### src/rtl/pipelined_cla_addsub.sv
// rtl/pipelined_cla_addsub.sv - WIDTH/4-stage pipelined carry-lookahead adder/subtractor
module pipelined_cla_addsub #(
    parameter int WIDTH = 16
) (
    input  logic             clk,
    input  logic             rst_n,
    input  logic             in_valid,
    output logic             in_ready,
    input  logic [WIDTH-1:0] a,
    input  logic [WIDTH-1:0] b,
    input  logic             cin,
    input  logic             sub,
    output logic             out_valid,
    input  logic             out_ready,
    output logic [WIDTH-1:0] sum,
    output logic             cout,
    output logic             ovf,
    output logic             zero
);
    localparam int N = WIDTH / 4;
    localparam int P = (N > 1) ? N - 1 : 1;

    // Returns {carry_out, carry_into_bit3, sum[3:0]}, every carry flattened from g/p/c0.
    function automatic logic [5:0] cla4(input logic [3:0] x, input logic [3:0] y, input logic c0);
        logic [3:0] g, p;
        logic       c1, c2, c3, c4;
        g  = x & y;
        p  = x ^ y;
        c1 = g[0] | (p[0] & c0);
        c2 = g[1] | (p[1] & g[0]) | (p[1] & p[0] & c0);
        c3 = g[2] | (p[2] & g[1]) | (p[2] & p[1] & g[0]) | (p[2] & p[1] & p[0] & c0);
        c4 = g[3] | (p[3] & g[2]) | (p[3] & p[2] & g[1]) | (p[3] & p[2] & p[1] & g[0])
           | (p[3] & p[2] & p[1] & p[0] & c0);
        return {c4, c3, p ^ {c3, c2, c1, c0}};
    endfunction

    logic adv;

    // Inter-stage registers: operands travel whole (skew), finished groups accumulate (deskew).
    logic [P-1:0]     pv;
    logic [P-1:0]     pc;
    logic [WIDTH-1:0] pa [P];
    logic [WIDTH-1:0] pb [P];
    logic [WIDTH-1:0] ps [P];

    logic [WIDTH-1:0] ca [N];
    logic [WIDTH-1:0] cb [N];
    logic [WIDTH-1:0] cs_in  [N];
    logic [WIDTH-1:0] cs_out [N];
    logic [N-1:0]     cv, cc_in, cc_out, cc3;

    assign adv      = !out_valid || out_ready;
    assign in_ready = adv;

    always_comb begin
        logic [5:0] r;
        ca[0]    = a;
        cb[0]    = sub ? ~b : b;
        cc_in[0] = sub | cin;
        cs_in[0] = '0;
        cv[0]    = in_valid;
        for (int k = 1; k < N; k++) begin
            ca[k]    = pa[k-1];
            cb[k]    = pb[k-1];
            cc_in[k] = pc[k-1];
            cs_in[k] = ps[k-1];
            cv[k]    = pv[k-1];
        end
        for (int k = 0; k < N; k++) begin
            r                  = cla4(ca[k][4*k +: 4], cb[k][4*k +: 4], cc_in[k]);
            cc_out[k]          = r[5];
            cc3[k]             = r[4];
            cs_out[k]          = cs_in[k];
            cs_out[k][4*k +: 4] = r[3:0];
        end
    end

    // Only valid bits and outputs are reset; data registers just follow the pipeline.
    always_ff @(posedge clk) begin
        if (!rst_n) begin
            pv        <= '0;
            out_valid <= 1'b0;
            sum       <= '0;
            cout      <= 1'b0;
            ovf       <= 1'b0;
            zero      <= 1'b0;
        end else if (adv) begin
            for (int k = 0; k < N - 1; k++) begin
                pv[k] <= cv[k];
                pc[k] <= cc_out[k];
                pa[k] <= ca[k];
                pb[k] <= cb[k];
                ps[k] <= cs_out[k];
            end
            out_valid <= cv[N-1];
            sum       <= cs_out[N-1];
            cout      <= cc_out[N-1];
            ovf       <= cc3[N-1] ^ cc_out[N-1];
            zero      <= (cs_out[N-1] == '0);
        end
    end
endmodule

### config.mk
export PLATFORM = asap7
export DESIGN_NAME = pipelined_cla_addsub
export DESIGN_NICKNAME = d
export VERILOG_FILES = /design/src/rtl/pipelined_cla_addsub.sv
export SDC_FILE = /design/constraint.sdc
export NUM_CORES = 1
export LEC_CHECK = 0
export ABC_AREA = 1
export BUFFER_PORTS_ARGS = -buffer_cell BUFx2_ASAP7_75t_R
export CAP_MARGIN = 25
export CORE_MARGIN = 0.75
export CORE_UTILIZATION = 60
export CORNER = TC
export CTS_BUF_LIST = BUFx8_ASAP7_75t_R
export CTS_CLUSTER_DIAMETER = 10
export DETAILED_ROUTE_END_ITERATION = 7
export GPL_ROUTABILITY_DRIVEN = 0
export GPL_TIMING_DRIVEN = 0
export HOLD_SLACK_MARGIN = 12.0
export PLACE_DENSITY = 0.92
export SYNTH_ARGS = -nofsm -noshare
export SYNTH_HDL_FRONTEND = slang
export SYNTH_SLANG_ARGS = --single-unit
export TNS_END_PERCENT = 10
### constraint.sdc
# times in ps, capacitances in fF
create_clock -name clk -period 767 [get_ports clk]
set_clock_uncertainty 5 [all_clocks]
set_input_delay 0 -clock clk [delete_from_list [all_inputs] [get_ports clk]]
set_output_delay 0 -clock clk [all_outputs]
set_load 5 [all_outputs]
==> flow_summary.toml <==
[layout]
nets = 661
drive_gt1_frac = 0.448
antennaDiodeCount = 0
syn_to_final_growth_pct = 22.8
post-route-util = 0.760

[power]
power_density_nw_per_um2 = 5920
p_leak_nw = 63.0
power_mw = 0.459
combPwrFrac = 0.306
p_clk_frac = 0.224
swShare = 0.299
pwr-share-seq = 0.470
internal-power_mw = 0.321
p_sw_mw = 0.137
peakVddDrop_v = 0.00235

[sta]
max-slew-margin-rel = 0.724
tightestPinTransition_ps = 88.2
setup_tns_ps = 0
fin_crit_ps = 354
rsz0062_at_grt = "no"
setup_viol = 0
fin_crit_sh = 0.462
maxSlewViolCount = 0
hold_viol = 0
fmax_mhz = 2820

[worst_setup_path]
rrSetupSlack_ps = 413
crit_family = "adder cells"
slowest_delay_ps = 67
cp_data_required_time_ps = 803
crit_path_start_kind = "register"
worst-path-buf-inv = 2
rr_endpoint = "zero$_SDFFE_PN0P_"
critPathSlowestCell = "FAx1"
r2r-start = "pa[0][44]$_DFFE_PP_"
worstPathArrival_ps = 390
critPathKind = "register to register"
path_max_fanout = 3
cp-end-kind = "register"
r2r_cells = 10
crit_path_cell_trace = "INVx1 > FAx1 > OA22x2 > AOI21x1 > INVx1 > FAx1 > NOR2x1 > AND3x1 > NAND3x1 > AOI21x1"

[clock_tree]
post_cts_resized = 0
cts_setup_buffers = 0
clock_sinks = 98
cts_hold_buf = 81
cts_tree = "done"
clock_latency_ps = 56
clock-root-buffer = "BUFx8"
cts_buffers = 9
htreeDepth = 3
clk_pin_slew_worst_paths_ps = 17
clockBufferDepth = 2

[floorplan]
core_um2 = 102
initial_core_util = 0.619
io_pins = 59
fp-row-count = 37
die_area_um2 = 138
fp.dieW_um = 11.8
fp.dieH_um = 11.8

[yosys]
synth_comb_area_leader = "compound AO/OA/AOI/OAI gates"
synth.largest_area_cell = "DFFHQNx1"
syn_inst = 463
synthAdderAreaFrac = 0.0388
synth_compound_area_frac = 0.236
ys_seq_area_frac = 0.453
yosys.area_share.simple = 0.118
ys_types = 25
yosysWarnings = 4
synth_area_leaders = "DFFHQNx1 45%, OA21x2 9.7%, AO21x1 7.2%"
syn-cell-area_um2 = 63.1
yosys_register_bits = 98
synth_nets = 513
synth-xor-area-share = 0.0610
avgSynthCellArea_um2 = 0.136
synth_top_area_share = 0.453

[worst_hold_path]
min_path_cells = 5
hp-class = "input pin to register"
min_from = "in_valid"
whs_endpoint = "pv[0]$_SDFFE_PN0P_"

[placed_design]
hpwl_um = 781
placement.io_buffers = 56

[global_route]
gr-total-overflow = 0
grt_pass1_vias = 4284
grt_max_degree = 15
grt_pass1_wl_mm = 1.93
track_usage = 0.110

[run]
drv_cap = 0

[outcome]
status = "finished, final reports clean"

[detailed_routing]
wl_mm = 1.16
vias = 4313
first_iter_violations = 67
viasPerCell = 6.27
wl_per_cell_um = 1.68
drc = 0
postRouteAntennaNets = 0
drtPass1Iterations = 5
## per-layer routing
| layer | GRT usage | vias up | share of wire | wire length (µm) |
|---|---|---|---|---|
| M1 | - | 1723 | - | - |
| M2 | 0.220 | 2292 | 0.35 | 400 |
| M3 | 0.250 | 261 | 0.53 | 615 |
| M4 | 0.0307 | 37 | 0.096 | 111 |
| M5 | 0.0331 | 0 | 0.026 | 30 |
| M6 | 0 | 0 | 0 | 0 |
| M7 | 0 | - | 0 | 0 |
## metrics by stage
stage | hold WS (ps) | cells | worst slack [ps] | area (µm²)
after global routing | 12.2 | 688 | 401 | 77.5
after floorplan | 5.84 | 463 | 443 | 63.1
after CTS | 12.5 | 688 | 416 | 77.5
after global placement | 22.3 | 593 | 418 | 69.3
final | 12.4 | 688 | 413 | 77.5
after detailed placement | 22.4 | 593 | 414 | 69.3
## cells in the final DEF (no fill, tap or decap), types with 11 or more instances in the layout
cell type	instances
XOR2x2	13
INVx1	70
AO21x1	52
NOR2x1	37
OA21x2	60
OAI21x1	17
BUFx2	146
BUFx8	12
BUFx3	12
NAND2x1	35
DFFHQNx1	98
AOI21x1	11
FAx1	12
XNOR2x2	11
## synth_stat cells (all sizes together)
| library cell | n |
|---|---|
| NAND3 | 1 |
| AO22 | 1 |
| OA22 | 3 |
| OA211 | 2 |
| XOR2 | 13 |
| AND3 | 3 |
| BUF | 27 |
| AND2 | 7 |
| AO21 | 52 |
| OAI21 | 17 |
| AOI22 | 1 |
| XNOR2 | 11 |
| AOI21 | 11 |
| NAND2 | 35 |
| OR3 | 1 |
| OA21 | 60 |
| NOR2 | 37 |
| INV | 71 |
| DFFHQN | 98 |
| FA | 12 |
## state kept, by name, summed over array words and instances, names as in the netlist
name,count
pb,24
pc,3
ps,24
ovf,1
cout,1
pa,24
zero,1
sum,16
out_valid,1
pv,3
## cells by family (layout without fill, tap and decap cells)
family	after synthesis	count (layout)
simple gates	84	84
compound gates	147	147
buf+inv	98	249
fa+ha+maj	12	12
flops	98	98
xor+xnor	24	24
## how the worst max path moves through the flow
stage,end,slack (ps),cells after the start,start
floorplan,zero$_SDFFE_PN0P_,443,10,pb[0][44]$_DFFE_PP_
global placement,zero$_SDFFE_PN0P_,418,10,pa[0][44]$_DFFE_PP_
detailed placement,zero$_SDFFE_PN0P_,414,10,pa[0][44]$_DFFE_PP_
CTS,zero$_SDFFE_PN0P_,416,10,pa[0][44]$_DFFE_PP_
global route,zero$_SDFFE_PN0P_,401,10,pa[0][44]$_DFFE_PP_
finish,zero$_SDFFE_PN0P_,413,10,pa[0][44]$_DFFE_PP_
## tightest hold or removal path, delay by kind of cell
kind | cells | cell delay, ps
buf+inv | 3 | 49
compound gates | 2 | 37
## power by group through the flow
stage	registers, mW	logic (mW)	clock network [mW]
after floorplan	0.218	0.111	0
after global placement	0.220	0.128	0
after detailed placement	0.220	0.130	0
after CTS	0.215	0.140	0.103
after global routing	0.217	0.147	0.107
final	0.215	0.140	0.103
## area by class of cell
type / count / area, µm²
repair buffers: 137 / 9.99
flip-flops and latches: 98 / 28.6
multi-input cells: 267 / 28.6
clock buffers: 12 / 2.10
well taps: 74 / 2.16
fillers: 427 / 24.5
clock inverters: 2 / 0.146
inverters: 71 / 3.13
plain buffers: 27 / 2.78
Note: power is estimated with default switching activity, not from simulation.
